`src/rtl/usb_bus_monitor_pkg.sv`:
```
// usb_mon_pkg: shared line-state/event/FSM types and line decode helpers for the USB bus monitor.
package usb_mon_pkg;
  typedef enum logic [1:0] {LS_SE0 = 2'd0, LS_J = 2'd1, LS_K = 2'd2, LS_SE1 = 2'd3} line_state_e;
  typedef enum logic [2:0] {
    EV_SOP = 3'd0, EV_EOP = 3'd1, EV_RESET_START = 3'd2, EV_RESET_END = 3'd3, EV_ERROR = 3'd4
  } evt_code_e;
  typedef enum logic [1:0] {ST_IDLE, ST_PACKET, ST_EOP, ST_BUS_RESET} mon_state_e;
  function automatic line_state_e decode_ls(input logic dp, input logic dn, input logic low_speed);
    return (dp == dn) ? (dp ? LS_SE1 : LS_SE0) : ((dp ^ low_speed) ? LS_J : LS_K);
  endfunction
  function automatic logic [15:0] sat_inc(input logic [15:0] v);
    return (v == 16'hFFFF) ? v : v + 16'd1;
  endfunction
endpackage

```
`src/rtl/usb_bus_monitor_if.sv`:
```
// usb_bus_monitor_if: event stream valid/ready port of the USB bus monitor.
interface usb_bus_monitor_if #(parameter int TS_WIDTH = 32);
  logic                evt_valid;
  logic                evt_ready;
  logic [2:0]          evt_code;
  logic [TS_WIDTH-1:0] evt_ts;
  logic [15:0]         evt_len;
  modport master (output evt_valid, evt_code, evt_ts, evt_len, input evt_ready);
  modport slave (input evt_valid, evt_code, evt_ts, evt_len, output evt_ready);
endinterface

```
`src/rtl/usb_bus_monitor_fifo.sv`:
```
// usb_mon_fifo: synchronous FIFO with registered head; accepts a push while full if a pop happens the same cycle.
module usb_mon_fifo #(
  parameter int  DEPTH = 16,
  parameter type T     = logic [7:0]
) (
  input  logic clk,
  input  logic rst,
  input  logic in_valid_i,
  input  T     in_data_i,
  output logic out_valid_o,
  input  logic out_ready_i,
  output T     out_data_o,
  output logic drop_o
);
  localparam int AW = $clog2(DEPTH);
  T mem_q [DEPTH];
  T head_q;
  logic [AW-1:0] wp_q, rp_q, rp_nx;
  logic [AW:0] cnt_q;
  logic full, empty, push, pop;
  assign empty       = cnt_q == '0;
  assign full        = cnt_q == (AW+1)'(DEPTH);
  assign pop         = !empty && out_ready_i;
  assign push        = in_valid_i && (!full || pop);
  assign drop_o      = in_valid_i && !push;
  assign rp_nx       = rp_q + AW'(1);
  assign out_valid_o = !empty;
  assign out_data_o  = head_q;
  always_ff @(posedge clk) begin
    if (rst) begin
      wp_q   <= '0;
      rp_q   <= '0;
      cnt_q  <= '0;
      head_q <= '0;
    end else begin
      if (push) wp_q <= wp_q + AW'(1);
      if (pop) rp_q <= rp_nx;
      cnt_q  <= cnt_q + (AW+1)'(push) - (AW+1)'(pop);
      head_q <= (push && (empty || (pop && cnt_q == (AW+1)'(1)))) ? in_data_i :
                pop ? mem_q[rp_nx] : head_q;
    end
  end
  always_ff @(posedge clk) if (push) mem_q[wp_q] <= in_data_i;
endmodule

```
`src/rtl/usb_bus_monitor.sv`:
```
// usb_bus_monitor: passive USB FS/LS line monitor; decodes line state, tracks framing and bus reset,
// and queues timestamped events behind a valid/ready port.
module usb_bus_monitor
  import usb_mon_pkg::*;
#(
  parameter int OVERSAMPLE = 4,
  parameter int LOW_SPEED  = 0,
  parameter int RESET_BITS = 10,
  parameter int FIFO_DEPTH = 16,
  parameter int TS_WIDTH   = 32
) (
  input  logic                     clk48_host,
  input  logic                     reset,
  input  logic                     usb_d_p,
  input  logic                     usb_d_n,
  input  logic                     enable,
  output logic [1:0]               line_state,
  output logic                     bus_reset_active,
  output logic                     overflow,
  usb_bus_monitor_if.master        evt
);
  localparam logic        LS_POL  = LOW_SPEED != 0;
  localparam logic [1:0]  J_LVL   = LS_POL ? 2'b01 : 2'b10;
  localparam logic [15:0] RST_CYC = 16'(RESET_BITS * OVERSAMPLE);
  localparam logic [15:0] EOP_MIN = 16'(OVERSAMPLE);
  localparam logic [15:0] EOP_MAX = 16'(3 * OVERSAMPLE);
  typedef struct packed {
    evt_code_e           code;
    logic [TS_WIDTH-1:0] ts;
    logic [15:0]         len;
  } evt_t;
  logic [1:0] s1_q, s2_q;
  line_state_e ls, ls_prev_q;
  mon_state_e st_q, st_d;
  logic [15:0] run_q, pkt_q, pkt_d, len;
  logic [TS_WIDTH-1:0] ts_q;
  logic chg, long_se0, fire, drop, ovf_q;
  evt_code_e code;
  evt_t ev, head;
  assign ls               = decode_ls(s2_q[1], s2_q[0], LS_POL);
  assign line_state       = ls;
  assign chg              = ls != ls_prev_q;
  assign long_se0         = ls == LS_SE0 && !chg && run_q >= RST_CYC;
  assign bus_reset_active = st_q == ST_BUS_RESET;
  assign overflow         = ovf_q;
  assign ev               = {code, ts_q, len};
  assign evt.evt_code     = head.code;
  assign evt.evt_ts       = head.ts;
  assign evt.evt_len      = head.len;
  // run_q clears one cycle after a change, so on the change cycle it still holds the ended run's length
  always_ff @(posedge clk48_host) begin
    if (reset) begin
      s1_q      <= J_LVL;
      s2_q      <= J_LVL;
      ls_prev_q <= LS_J;
      run_q     <= '0;
      pkt_q     <= '0;
      ts_q      <= '0;
      st_q      <= ST_IDLE;
      ovf_q     <= 1'b0;
    end else begin
      s1_q      <= {usb_d_p, usb_d_n};
      s2_q      <= s1_q;
      ls_prev_q <= ls;
      run_q     <= chg ? 16'd1 : sat_inc(run_q);
      pkt_q     <= pkt_d;
      ts_q      <= ts_q + TS_WIDTH'(1);
      st_q      <= st_d;
      ovf_q     <= ovf_q | drop;
    end
  end
  always_comb begin
    st_d  = st_q;
    pkt_d = pkt_q;
    fire  = 1'b0;
    code  = EV_ERROR;
    len   = '0;
    case (st_q)
      ST_IDLE: begin
        if (ls == LS_K) begin
          st_d  = ST_PACKET;
          fire  = 1'b1;
          code  = EV_SOP;
          pkt_d = 16'd1;
        end else if (long_se0) begin
          st_d = ST_BUS_RESET;
          fire = 1'b1;
          code = EV_RESET_START;
          len  = run_q;
        end else if (ls == LS_SE1 && chg) fire = 1'b1;
      end
      ST_PACKET: begin
        if (ls == LS_SE0) st_d = ST_EOP;
        else if (ls == LS_SE1) begin
          st_d = ST_IDLE;
          fire = 1'b1;
          len  = pkt_q;
        end else pkt_d = sat_inc(pkt_q);
      end
      ST_EOP: begin
        if (ls == LS_J) begin
          st_d = ST_IDLE;
          fire = 1'b1;
          code = (run_q >= EOP_MIN && run_q <= EOP_MAX) ? EV_EOP : EV_ERROR;
          len  = pkt_q;
        end else if (ls != LS_SE0) begin
          st_d = ST_IDLE;
          fire = 1'b1;
        end else if (long_se0) begin
          st_d = ST_BUS_RESET;
          fire = 1'b1;
          code = EV_RESET_START;
          len  = run_q;
        end
      end
      ST_BUS_RESET: begin
        if (ls != LS_SE0) begin
          st_d = ST_IDLE;
          fire = 1'b1;
          code = EV_RESET_END;
          len  = run_q;
        end
      end
      default: st_d = ST_IDLE;
    endcase
    if (!enable) begin
      st_d = ST_IDLE;
      fire = 1'b0;
    end
  end
  usb_mon_fifo #(.DEPTH(FIFO_DEPTH), .T(evt_t)) u_fifo (
    .clk         (clk48_host),
    .rst         (reset),
    .in_valid_i  (fire),
    .in_data_i   (ev),
    .out_valid_o (evt.evt_valid),
    .out_ready_i (evt.evt_ready),
    .out_data_o  (head),
    .drop_o      (drop)
  );
endmodule

```
`src/flat_wrapper.sv`:
```
// flat-port wrapper written by rule: the top's interface ports become plain ports
module usb_bus_monitor_flat import usb_mon_pkg::*;
#(
  parameter int OVERSAMPLE = 4,
  parameter int LOW_SPEED  = 0,
  parameter int RESET_BITS = 10,
  parameter int FIFO_DEPTH = 16,
  parameter int TS_WIDTH   = 32
)
  (clk48_host, reset, usb_d_p, usb_d_n, enable, line_state, bus_reset_active, overflow, evt_evt_valid, evt_evt_code, evt_evt_ts, evt_evt_len, evt_evt_ready);
  usb_bus_monitor_if #(.TS_WIDTH(TS_WIDTH)) evt_i ();
  input  logic clk48_host;
  input  logic reset;
  input  logic usb_d_p;
  input  logic usb_d_n;
  input  logic enable;
  output logic [1:0] line_state;
  output logic bus_reset_active;
  output logic overflow;
  output wire logic [$bits(evt_i.evt_valid)-1:0] evt_evt_valid;
  output wire logic [$bits(evt_i.evt_code)-1:0] evt_evt_code;
  output wire logic [$bits(evt_i.evt_ts)-1:0] evt_evt_ts;
  output wire logic [$bits(evt_i.evt_len)-1:0] evt_evt_len;
  input wire logic [$bits(evt_i.evt_ready)-1:0] evt_evt_ready;
  assign evt_evt_valid = evt_i.evt_valid;
  assign evt_evt_code = evt_i.evt_code;
  assign evt_evt_ts = evt_i.evt_ts;
  assign evt_evt_len = evt_i.evt_len;
  assign evt_i.evt_ready = evt_evt_ready;
  usb_bus_monitor #(.OVERSAMPLE(OVERSAMPLE), .LOW_SPEED(LOW_SPEED), .RESET_BITS(RESET_BITS), .FIFO_DEPTH(FIFO_DEPTH), .TS_WIDTH(TS_WIDTH)) u_core (.clk48_host(clk48_host), .reset(reset), .usb_d_p(usb_d_p), .usb_d_n(usb_d_n), .enable(enable), .line_state(line_state), .bus_reset_active(bus_reset_active), .overflow(overflow), .evt(evt_i));
endmodule
```
`config.mk`:
```
export PLATFORM = asap7
export DESIGN_NAME = usb_bus_monitor_flat
export DESIGN_NICKNAME = d
export VERILOG_FILES = /design/src/rtl/usb_bus_monitor_pkg.sv /design/src/rtl/usb_bus_monitor_if.sv /design/src/rtl/usb_bus_monitor_fifo.sv /design/src/rtl/usb_bus_monitor.sv /design/src/flat_wrapper.sv
export SDC_FILE = /design/constraint.sdc
export NUM_CORES = 1
export LEC_CHECK = 0
export BUFFER_PORTS_ARGS = -buffer_cell BUFx2_ASAP7_75t_R
export CORE_ASPECT_RATIO = 2
export CORE_MARGIN = 1.5
export CORE_UTILIZATION = 34
export CORNER = TC
export DETAILED_ROUTE_END_ITERATION = 7
export HOLD_SLACK_MARGIN = 6.0
export PLACE_DENSITY = 0.53
export SLEW_MARGIN = 15
export SYNTH_ARGS = -nofsm -noshare
export SYNTH_HDL_FRONTEND = slang
export SYNTH_SLANG_ARGS = --single-unit
```
`constraint.sdc`:
```
# times in ps, capacitances in fF
create_clock -name clk48_host -period 420 [get_ports clk48_host]
set_clock_uncertainty 5 [all_clocks]
set_input_delay 42 -clock clk48_host [delete_from_list [all_inputs] [get_ports clk48_host]]
set_output_delay 42 -clock clk48_host [all_outputs]
set_load 1 [all_outputs]
```
==> key figures, run 1 <==
Outcome
  • Outcome: finished with violations
  • Violated checks: setup timing

Power and ir drop
  • Switching part of the total: 28.4%
  • PwrDens: 10700 nW/um^2
  • Clock power share: 30.8%
  • Combinational Power Share: 27.3%
  • Static Leakage: 0.701 uW
  • Flop pwr share: 41.9%
  • Worst vdd ir: 0.00441 V
  • Cell Int Power: 5240 uW
  • P_sw: 2080 uW

Synthesis
  • Synthesized flop and latch total: about 950
  • Top FF cell, synth: DFFHQNx1
  • Syn Inst Count: roughly 4700
  • Library cells used by synthesis: 44
  • Yosys top cell by area: DFFHQNx1
  • Syn Nets: 4669
  • Post-synth ARST share: 0%
  • Seq/Total Area, Yosys: 43.1%
  • Post-Synthesis Cell Area: around 650 um^2
  • Yosys top cell area share: approximately 43%
  • Yosys warnings: 1
  • Synth top area cells: DFFHQNx1 43%, AOI21x1 15%, AND3x1 11%
  • Mean Syn Cell Area: 0.138 um^2

Global routing
  • First-pass GRT wire length: 29.3 mm
  • Overflow after GRT: 0
  • Vias in the first global route: 41300
  • Overall Global Routing Usage: between 10 and 15%
  • Largest net degree at the start of global routing: 88

CTS
  • CTS root buf: BUFx16f
  • H-tree depth: 2
  • # clock sinks: 953
  • CTS buffer count: 46
  • CTS tree: done
  • Max clock buf depth: 3
  • Clock latency on the worst-skew pair: 94 ps
  • Clock transition at the registers of the reported paths: 21 ps

Route
  • M2 WL: 7.37 mm
  • DR iter-0 viols: 958
  • Drt total wl: 21.2 mm
  • Total number of vias: between 40000 and 50000
  • Drt drc: 0
  • Routed wl M3: around 12 mm
  • Remaining antenna violation count: 0
  • Via density: 9.43
  • WL/cell: approximately 4.2 um
  • M4 routed wirelength: 1.64 mm
  • Router iterations before antenna repair: 4

Finish
  • N_diodes: 0
  • Share of post-route cells with drive strength above 1: 22.9%
  • Layout area overhead: 6.10%
  • Post-route insts no fill: between 5000 and 6000
  • Filler cell count: 8691
  • Final #Nets: approximately 4500

STA
  • Rel. slew slack: 20.8%
  • Peak Freq: roughly 2.1 GHz
  • Final hold slack: 30.3 ps
  • Final worst path period share: 113%
  • Setup Viol. Count Final: 11
  • Worst slew pin tran: 254 ps
  • Final setup margin: -54.4 ps
  • Final hold violation count: 0
  • Final Slew Violations: 0
  • Fin crit period: 474 ps

Setup path
  • Reg2Reg Depth: 8
  • CP arrival: 544 ps
  • Critical path type: reg -> reg
  • R2R Path Start: u_core.u_fifo.rp_q[1]
  • Data required, critical path: around 500 ps
  • CP startpoint kind: flip-flop
  • Crit path max fanout: 66
  • CP endpoint kind: flip-flop
  • Flop2flop setup slack: -54 ps
  • Worst r2r dst: u_core.u_fifo.out_data_o[29]

Floorplan
  • Chip Width: 33.8 um
  • Core area: between 1500 and 2000 um^2
  • Starting Density: 34.2%
  • IO Count: 62
  • Die area: 2180 um^2
  • # rows: 227
  • Die Ht: 64.6 um

Min path
  • Worst hold start: usb_d_n
  • Hold Crit Class: in -> reg
  • Hold depth: 6
  • WHS Endpoint: u_core.s1_q[0]

Placed design
  • Placed instance count: 4993
  • Final Wtd Congestion: 0.580
  • IO buf count: 61
  • HPWL after DPL: 12.5 mm

Job
  • Max-Cap Viols: 0
==> stage by stage <==
stage          TNS (ps)  utilization [%]  cell area (um^2)  power (uW)  worst slack, ps
2_1_floorplan         0                -               645        4660             10.2
5_1_grt            -257             36.3               684        7460            -45.3
3_3_place_gp          0             34.8               657        5140             9.78
6_report           -321             36.3               684        7320            -54.4
3_5_place_dp          0             34.8               657        5140             17.8
4_1_cts               0             36.2               683        7310             3.34
==> power by group through the flow <==
stage               logic, uW  clock network (uW)  registers [uW]
floorplan                1530                   0            3140
global placement         1970                   0            3170
detailed placement       1970                   0            3170
CTS                      1980                2260            3070
global route             2070                2320            3070
finish                   2000                2250            3060
==> area by class of cell <==
type                    instances  area (um^2)  share of cell area, %
multi-input cells            3031          321                   46.9
clock inverters                 9         1.08                  0.158
inverters                     134         6.24                  0.912
well taps                     568         16.6                   2.42
flip-flops and latches        953          278                   40.6
repair buffers                329         37.7                   5.50
clock buffers                  74         24.0                   3.50
==> sequential cells by signal, summed over array words and instances, names as in the netlist <==
signal	cells
u_core.st_q	2
u_core.u_fifo.cnt_q	5
u_core.s1_q	2
u_core.overflow	1
u_core.u_fifo.wp_q	4
u_core.run_q	16
u_core.ls_prev_q	2
u_core.ts_q	32
u_core.s2_q	2
u_core.u_fifo.mem_q	816
u_core.u_fifo.rp_q	4
u_core.u_fifo.out_data_o	51
u_core.pkt_q	16
==> routing by layer <==
layer | track usage (%) | part of all wire, % | vias up
M1 | - | - | 16500
M2 | 23.6 | 35 | 28400
M3 | 26.7 | 56 | 2962
M4 | 1.48 | 7.7 | 248
M5 | 1.63 | 1.9 | 4
M6 | 0 | 0.0047 | 2
M7 | 0 | 0 | -
==> timing repair <==
item | in CTS | in global routing
hold endpoints to repair | 17 | 0
hold buffers | 16 | 0
setup buffers | 0 | 6
resized for setup | 0 | 15
setup endpoints to repair | 0 | 40
==> cells by family (layout without fill, tap and decap cells) <==
kind of cell               count (synthesis)  after routing  synth area share [%]
buffers and inverters                    678            546                  7.23
DFF                                      953            953                  43.1
adders and majority gates                  1              1                0.0316
xor gates and xnor gates                  24             24                 0.597
AOI/OAI and AO/OA                       1662           1662                  30.6
and+or+nand+nor                         1344           1344                  18.5
==> worst max-delay path by stage <==
stage,slack [ps],endpoint,start,cells after the start
5_1_grt,-45,u_core.u_fifo.out_data_o[29],u_core.u_fifo.rp_q[1],8
3_3_place_gp,10,u_core.u_fifo.cnt_q[4],u_core.run_q[9],12
3_5_place_dp,18,u_core.u_fifo.out_data_o[43],u_core.u_fifo.cnt_q[1],9
2_1_floorplan,10,u_core.u_fifo.cnt_q[4],u_core.u_fifo.cnt_q[1],12
4_1_cts,3,u_core.u_fifo.out_data_o[50],u_core.u_fifo.cnt_q[1],9
6_report,-54,u_core.u_fifo.out_data_o[29],u_core.u_fifo.rp_q[1],8
==> placed cells by master, fill, tap and decap left out, types with 110 or more instances in the layout <==
cell type and n:
AO21x1 234, AOI21x1 815, BUFx3 157, DFFHQNx1 950, NAND2x1 112, INVx1 129
AND2x2 110, OA211x2 180, AND3x1 848, OR3x1 123
==> synthesized netlist by cell type, types with 7 or more instances <==
master / n
AO21x1: 234
OAI21x1: 33
AO32x1: 33
OAI22x1: 37
OR3x1: 123
AND4x1: 10
AND2x2: 110
NAND2x1: 115
AO22x1: 24
OA211x2: 180
INVx1: 133
OR4x1: 33
BUFx3: 41
OR5x1: 8
XNOR2x2: 12
BUFx6f: 7
XOR2x2: 12
AOI21x1: 815
OA31x2: 7
AOI221x1: 22
AO221x1: 31
OR2x2: 50
AND3x1: 848
OA22x2: 81
DFFHQNx1: 953
BUFx2: 496
OA21x2: 90
OA222x2: 64
NOR2x1: 36
==> critical path, stage by stage, from the launching register on <==
cell      delay, ps
DFFHQNx3         78
BUFx24           39
BUFx3            78
AO21x1           33
OA211x2          35
OA222x2          31
OR4x1            35
AND2x2           21
AOI221x1         15
(Power assumes the default switching activity.)
==> run 2, diff against run 1 <==
--- a/config.mk
+++ b/config.mk
@@ -14,5 +14,5 @@
 export HOLD_SLACK_MARGIN = 6.0
 export PLACE_DENSITY = 0.53
-export SLEW_MARGIN = 15
+export SLEW_MARGIN = 20
 export SYNTH_ARGS = -nofsm -noshare
 export SYNTH_HDL_FRONTEND = slang
==> constraint.sdc (replaced) <==
# times in ps, capacitances in fF
create_clock -name clk48_host -period 420 [get_ports clk48_host]
set_clock_uncertainty 5 [all_clocks]
set_input_delay 21 -clock clk48_host [delete_from_list [all_inputs] [get_ports clk48_host]]
set_output_delay 21 -clock clk48_host [all_outputs]
set_load 1 [all_outputs]
==> run 2 against run 1 <==
  * The run still ends with setup timing unresolved
  * Cell count increased by 0.18%
  * Critical path depth increased by 1
  * Non-clock buffer count increased by 6
  * Global-route usage decreased by 0.061 points
  * Register-to-register slack improved by 44 ps
  * Combinational power about the same
  * Core utilization increased by 0.053 points
  * Flip-flop and latch count unchanged
  * Largest power group unchanged
==> key figures, run 2 (synthesis results as in run 1) <==
Outcome
  • Outcome: finished with violations
  • Violated checks: setup timing

Job
  • Max-Cap Viols: 0 (unchanged)

CTS
  • CTS buffer count: 46 (unchanged)
  • # clock sinks: 953 (unchanged)
  • CTS root buf: BUFx16f
  • Clock latency on the worst-skew pair: 97 ps (+3 ps)
  • H-tree depth: 2 (unchanged)
  • Clock transition at the registers of the reported paths: 19 ps (about the same)
  • Max clock buf depth: 3 (unchanged)
  • CTS tree: done

Finish
  • Layout area overhead: 6.25%
  • Share of post-route cells with drive strength above 1: 23.0% (+0.11 points)
  • Post-route cell area: 685 um^2 (+0.15%)
  • N_diodes: 0 (unchanged)
  • Commonest non-fill, non-tap cell in the layout: DFFHQNx1
  • Biggest register: u_core.u_fifo.mem_q
  • Most frequent cells in the layout: 950 x DFFHQNx1, 848 x AND3x1, 815 x AOI21x1
  • Max FFs per register: 816 (unchanged)
  • Final #Nets: 4508 (+0.13%)

STA
  • Final worst path period share: 102% (-11 points)
  • Peak Freq: 2.32 GHz (+10%)
  • Final hold violation count: 0 (unchanged)
  • Fin crit period: 430 ps (-44.3 ps)
  • Worst slew pin tran: 245 ps (-8.91 ps)
  • Rel. slew slack: 23.5% (+2.8 points)
  • Setup Viol. Count Final: 9 (-2)
  • Final Slew Violations: 0 (unchanged)
  • Final setup margin: -10.1 ps (+44.3 ps)

Floorplan
  • Chip Width: 33.8 um (unchanged)
  • Die area: 2180 um^2 (unchanged)
  • # rows: 227 (unchanged)
  • Die Ht: 64.6 um (unchanged)
  • Core area: 1890 um^2 (unchanged)
  • IO Count: 62 (unchanged)
  • Starting Density: 34.2% (unchanged)

Setup path
  • CP endpoint kind: flip-flop
  • Most frequent cell on the critical path: BUFx12f
  • WP depth: 9 (+1)
  • Data required, critical path: 489 ps (about the same)
  • Flop2flop setup slack: -10 ps (+44 ps)
  • R2R Path Start: u_core.u_fifo.rp_q[1]
  • Buffers and inverters on the worst path: 3 (+1)
  • Crit path max fanout: 40 (-39%)
  • Worst r2r dst: u_core.u_fifo.out_data_o[11]
  • CP arrival: 500 ps (-44 ps)
  • CP delay by family, top: compound AO/OA/AOI/OAI gates
  • CP startpoint kind: flip-flop
  • Critical path launch point: u_core.u_fifo.rp_q[1]
  • Critical path type: reg -> reg
  • Slowest CP cell: DFFHQNx3
  • CP peak stage delay: 81 ps (+2 ps)
  • Worst path cell trace: BUFx12f > BUFx12f > BUFx12f > AO21x1 > OA211x2 > OA222x2 > OR4x1 > AND2x2 > AOI221x1
  • Reg2Reg Depth: 9 (+1)

Route
  • Total number of vias: 48000 (-0.12%)
  • Via density: 9.40 (-0.29%)
  • Drt total wl: 21.1 mm (-0.56%)
  • Drt drc: 0 (unchanged)
  • Router iterations before antenna repair: 4 (unchanged)
  • WL/cell: 4.14 um (-0.73%)
  • Remaining antenna violation count: 0 (unchanged)
  • DR iter-0 viols: 1097 (+15%)

Power and ir drop
  • Power Total: 7400 uW (+1.2%)
  • Worst vdd ir: 0.00415 V (-5.9%)
  • Static Leakage: 0.702 uW (+0.12%)
  • PwrDens: 10800 nW/um^2 (+1.0%)

Placed design
  • Post-placement cell area: 657 um^2 (about the same)
  • IO buf count: 61 (unchanged)
  • Final Wtd Congestion: 0.583 (+0.66%)
  • HPWL after DPL: 12.6 mm (+0.24%)

Global routing
  • Vias in the first global route: 41800 (+1.1%)
  • Overflow after GRT: 0 (unchanged)
  • First-pass GRT wire length: 29.3 mm (about the same)
  • Largest net degree at the start of global routing: 103 (+17%)
  • Overall Global Routing Usage: 11.2% (-0.061 points)

Min path
  • Hold depth: 7 (+1)
  • Worst hold start: usb_d_n
  • Hold Crit Class: in -> reg
  • WHS Endpoint: u_core.s1_q[0]
[run 2: stage by stage]
step	TNS [ps]	std cells	setup WS (ps)	hold slack [ps]	util (%)
2_1_floorplan	0	4662	10.2	17.9	-
3_3_place_gp	0	4998	17.8	39.2	34.8
3_5_place_dp	0	4998	16.1	39.8	34.8
4_1_cts	0	5106	13.1	8.30	36.3
5_1_grt	-26.4	5107	-9.55	21.4	36.3
6_report	-31.7	5107	-10.1	26.7	36.3
[run 2: how the worst max path moves through the flow]
stage                              endpoint  slack, ps
6_report       u_core.u_fifo.out_data_o[11]        -10
2_1_floorplan        u_core.u_fifo.cnt_q[4]         10
3_5_place_dp   u_core.u_fifo.out_data_o[49]         16
4_1_cts        u_core.u_fifo.out_data_o[49]         13
3_3_place_gp         u_core.u_fifo.cnt_q[4]         18
5_1_grt        u_core.u_fifo.out_data_o[11]        -10
[run 2: worst min-delay path: cells and delay by family]
kind | cells | cell delay (ps)
buffers and inverters | 6 | 100
AND/OR/NAND/NOR | 1 | 17
[run 2: final cells by class]
type / count / area (um^2)
clock buffer: 78 / 25.8
clock inverter: 8 / 1.05
fill: 8594 / 1200
inverter: 134 / 6.01
multi-input combinational: 3031 / 321
sequential: 953 / 278
tap: 568 / 16.6
timing repair buffer: 335 / 37.4
[run 2: power by group]
group / internal (uW) / leakage, uW / switching (uW)
clock: 1370 / 0.0421 / 989
combinational: 1010 / 0.455 / 970
sequential: 2950 / 0.205 / 115
total: 5330 / 0.702 / 2070
[run 2: timing repair]
action | CTS | global route
hold buffers | 22 | 0
endpoints found under the hold margin | 63 | 0
resized for setup | 0 | 7
setup buffers | 0 | 1
setup endpoints to repair | 0 | 11
[run 2: layer usage]
layer  vias to the layer above  routed length (um)  global-route usage [%]
M1                       16500                   -                       -
M2                       28400                7440                    23.7
M3                        2841               11800                    26.5
M4                         250                1490                    1.26
M5                          21                 353                    1.45
M6                          18                  15                  0.0707
M7                           -                  69                   0.268
==> run 3, diff against run 2 <==
CELL_PAD_IN_SITES_DETAIL_PLACEMENT = 1   (was not set)
CELL_PAD_IN_SITES_GLOBAL_PLACEMENT = 2   (was not set)
CORE_UTILIZATION = 30   (was 34)
CTS_BUF_LIST = BUFx8_ASAP7_75t_R   (was not set)
PLACE_DENSITY = 0.64   (was 0.53)
==> run 3 against run 2 <==
  * The run now ends clean
  * Worst setup slack gained 18 ps
  * Critical path depth shrank 1
  * Clock power shrank 14%
==> key figures, run 3 (synthesis results as in run 1) <==
Job
  • Max-Cap Viols: 0 (unchanged)

STA
  • Final worst path period share: 98.1% (-4.3 points)
  • Fin crit period: 412 ps (-18.2 ps)
  • Final hold slack: 31.3 ps (+4.65 ps)
  • TNS Setup: 0 ps (+31.7 ps)
  • Worst slew pin tran: 240 ps (-4.27 ps)
  • Peak Freq: 2.43 GHz (+4.4%)
  • Final hold violation count: 0 (unchanged)
  • Rel. slew slack: 24.9% (+1.3 points)
  • RSZ-0062 raised after global routing: false
  • Final Slew Violations: 0 (unchanged)
  • Setup Viol. Count Final: 0 (-9)

Floorplan
  • # rows: 242 (+6.6%)
  • Starting Density: 30.1% (-4.1 points)
  • Chip Width: 35.8 um (+5.9%)
  • IO Count: 62 (unchanged)
  • Die area: 2450 um^2 (+12%)
  • Die Ht: 68.6 um (+6.2%)
  • Core area: 2140 um^2 (+14%)

Finish
  • Biggest register: u_core.u_fifo.mem_q
  • Share of post-route cells with drive strength above 1: 24.6% (+1.5 points)
  • Most frequent cells in the layout: 950 x DFFHQNx1, 848 x AND3x1, 815 x AOI21x1
  • N_diodes: 0 (unchanged)
  • Filler cell count: 11200 (+30%)
  • Final #Nets: 4620 (+2.5%)
  • Max FFs per register: 816 (unchanged)
  • Commonest non-fill, non-tap cell in the layout: DFFHQNx1
  • Layout area overhead: 6.96%

Power and ir drop
  • PwrDens: 10400 nW/um^2 (-4.0%)
  • Switching part of the total: 30.0% (+2.0 points)
  • Static Leakage: 0.704 uW (+0.32%)
  • Clock power share: 28.4% (-3.4 points)
  • Cell Int Power: 5000 uW (-6.1%)
  • Worst vdd ir: 0.00386 V (-7.2%)
  • Combinational Power Share: 28.5% (+1.7 points)
  • P_sw: 2150 uW (+3.5%)
  • Flop pwr share: 43.1% (+1.7 points)

Route
  • Remaining antenna violation count: 0 (unchanged)
  • Drt drc: 0 (unchanged)
  • Drt total wl: 23.2 mm (+9.8%)
  • WL/cell: 4.38 um (+6.0%)
  • Via density: 9.29 (-1.3%)
  • Router iterations before antenna repair: 4 (unchanged)
  • Total number of vias: 49200 (+2.4%)
  • DR iter-0 viols: 843 (-23%)

Setup path
  • Worst path cell trace: BUFx6f > NOR2x1 > AND2x2 > BUFx10 > AO32x1 > OR4x1 > AND2x2 > AOI221x1
  • Data required, critical path: 500 ps (+10 ps)
  • CP endpoint kind: flip-flop
  • CP peak stage delay: 89 ps (+8 ps)
  • Crit path max fanout: 52 (+30%)
  • Slowest CP cell: DFFHQNx3
  • CP startpoint kind: flip-flop
  • Critical path type: reg -> reg
  • CP arrival: 492 ps (-8 ps)
  • Most frequent cell on the critical path: AND2x2

Global routing
  • First-pass GRT wire length: 31.7 mm (+8.2%)
  • Largest net degree at the start of global routing: 81 (-21%)
  • M3 Resource Use GR: 26.1% (-0.40 points)
  • Vias in the first global route: 43400 (+4.0%)
  • M2 Resource Use GR: 22.8% (-0.83 points)
  • Grt M4 use: 1.69% (+0.43 points)
  • GR peak layer: M3
  • Overall Global Routing Usage: 11.0% (-0.19 points)
  • Overflow after GRT: 0 (unchanged)

Outcome
  • Outcome: finished clean

CTS
  • CTS buffer count: 104 (+130%)
  • CTS root buf: BUFx8
  • Clock transition at the registers of the reported paths: 17 ps (-2 ps)
  • # clock sinks: 953 (unchanged)
  • Clock latency on the worst-skew pair: 109 ps (+11 ps)
  • CTS tree: done
  • H-tree depth: 3 (+1)
  • Max clock buf depth: 3 (unchanged)

Placed design
  • IO buf count: 61 (unchanged)
  • Final Wtd Congestion: 0.570 (-2.2%)
  • HPWL after DPL: 14.2 mm (+13%)

Min path
  • Hold Crit Class: in -> reg
==> run 3: changes by cell type in the layout (fill, tap and decap cells not counted), moves of 5 or more <==
| cell | delta |
|---|---|
| INVx2 | +8 |
| BUFx8 | +123 |
| BUFx6f | +19 |
| BUFx24 | -46 |
| INVx1 | +41 |
| BUFx10 | -9 |
| BUFx4f | -10 |
| BUFx16f | -5 |
| BUFx3 | +30 |
==> run 3: final timing paths <==
check | startpoint | cells past startpoint | slack (ps) | endpoint
setup / recovery | u_core.u_fifo.rp_q[0] | 8 | 8 | u_core.u_fifo.out_data_o[16]
hold / removal | reset | 6 | 31 | u_core.u_fifo.cnt_q[3]
setup reg to reg | u_core.u_fifo.rp_q[0] | 8 | 8 | u_core.u_fifo.out_data_o[16]
hold reg to reg | u_core.s1_q[1] | 1 | 42 | u_core.s2_q[1]
==> run 3: final cells by class <==
| type | count | area (um^2) | share of cell area [%] |
|---|---|---|---|
| clock buffer | 123 | 21.5 | 3.12 |
| clock inverter | 58 | 3.21 | 0.465 |
| inverter | 134 | 6.01 | 0.870 |
| multi-input combinational | 3032 | 321 | 46.5 |
| sequential | 953 | 278 | 40.3 |
| tap | 606 | 17.7 | 2.56 |
| timing repair buffer | 388 | 43.0 | 6.23 |
==> run 3: power by group through the flow <==
stage / sequential, uW / clock, uW / combinational, uW
5_1_grt: 3090 / 2130 / 2110
2_1_floorplan: 3140 / 0 / 1530
3_3_place_gp: 3170 / 0 / 2030
4_1_cts: 3080 / 2040 / 2040
3_5_place_dp: 3170 / 0 / 2030
6_report: 3080 / 2030 / 2040
==> run 3: per-layer routing <==
metal | wire [um] | share of wire, % | vias up
M1 | - | - | 16800
M2 | 8270 | 36 | 29500
M3 | 13000 | 56 | 2625
M4 | 1530 | 6.6 | 301
M5 | 416 | 1.8 | 0
M6 | 0 | 0 | 0
M7 | 0 | 0 | -
==> run 3: stage by stage <==
step / area, um^2 / setup WS (ps) / std cells / util, % / power, uW
after floorplan: 645 / 10.2 / 4662 / - / 4660
after global placement: 662 / 14.9 / 5076 / 30.9 / 5200
after detailed placement: 662 / 15.7 / 5076 / 30.9 / 5200
after CTS: 689 / 5.40 / 5285 / 32.2 / 7170
after global routing: 690 / 1.41 / 5294 / 32.2 / 7330
final: 690 / 8.03 / 5294 / 32.2 / 7150
==> run 3: critical path: cells and delay by family, from the launching register on <==
family / cells / cell delay (ps)
AOI/OAI and AO/OA: 2 / 67
and+or+nand+nor: 4 / 113
DFF: 1 / 89
buffers and inverters: 2 / 77
==> run 3: repair_timing <==
| item | 4_1_cts | 5_1_grt |
|---|---|---|
| setup endpoints to repair | 0 | 87 |
| setup buffers | 0 | 8 |
| hold endpoints to repair | 72 | 0 |
| hold buffers | 28 | 0 |
| gates resized for setup | 0 | 0 |
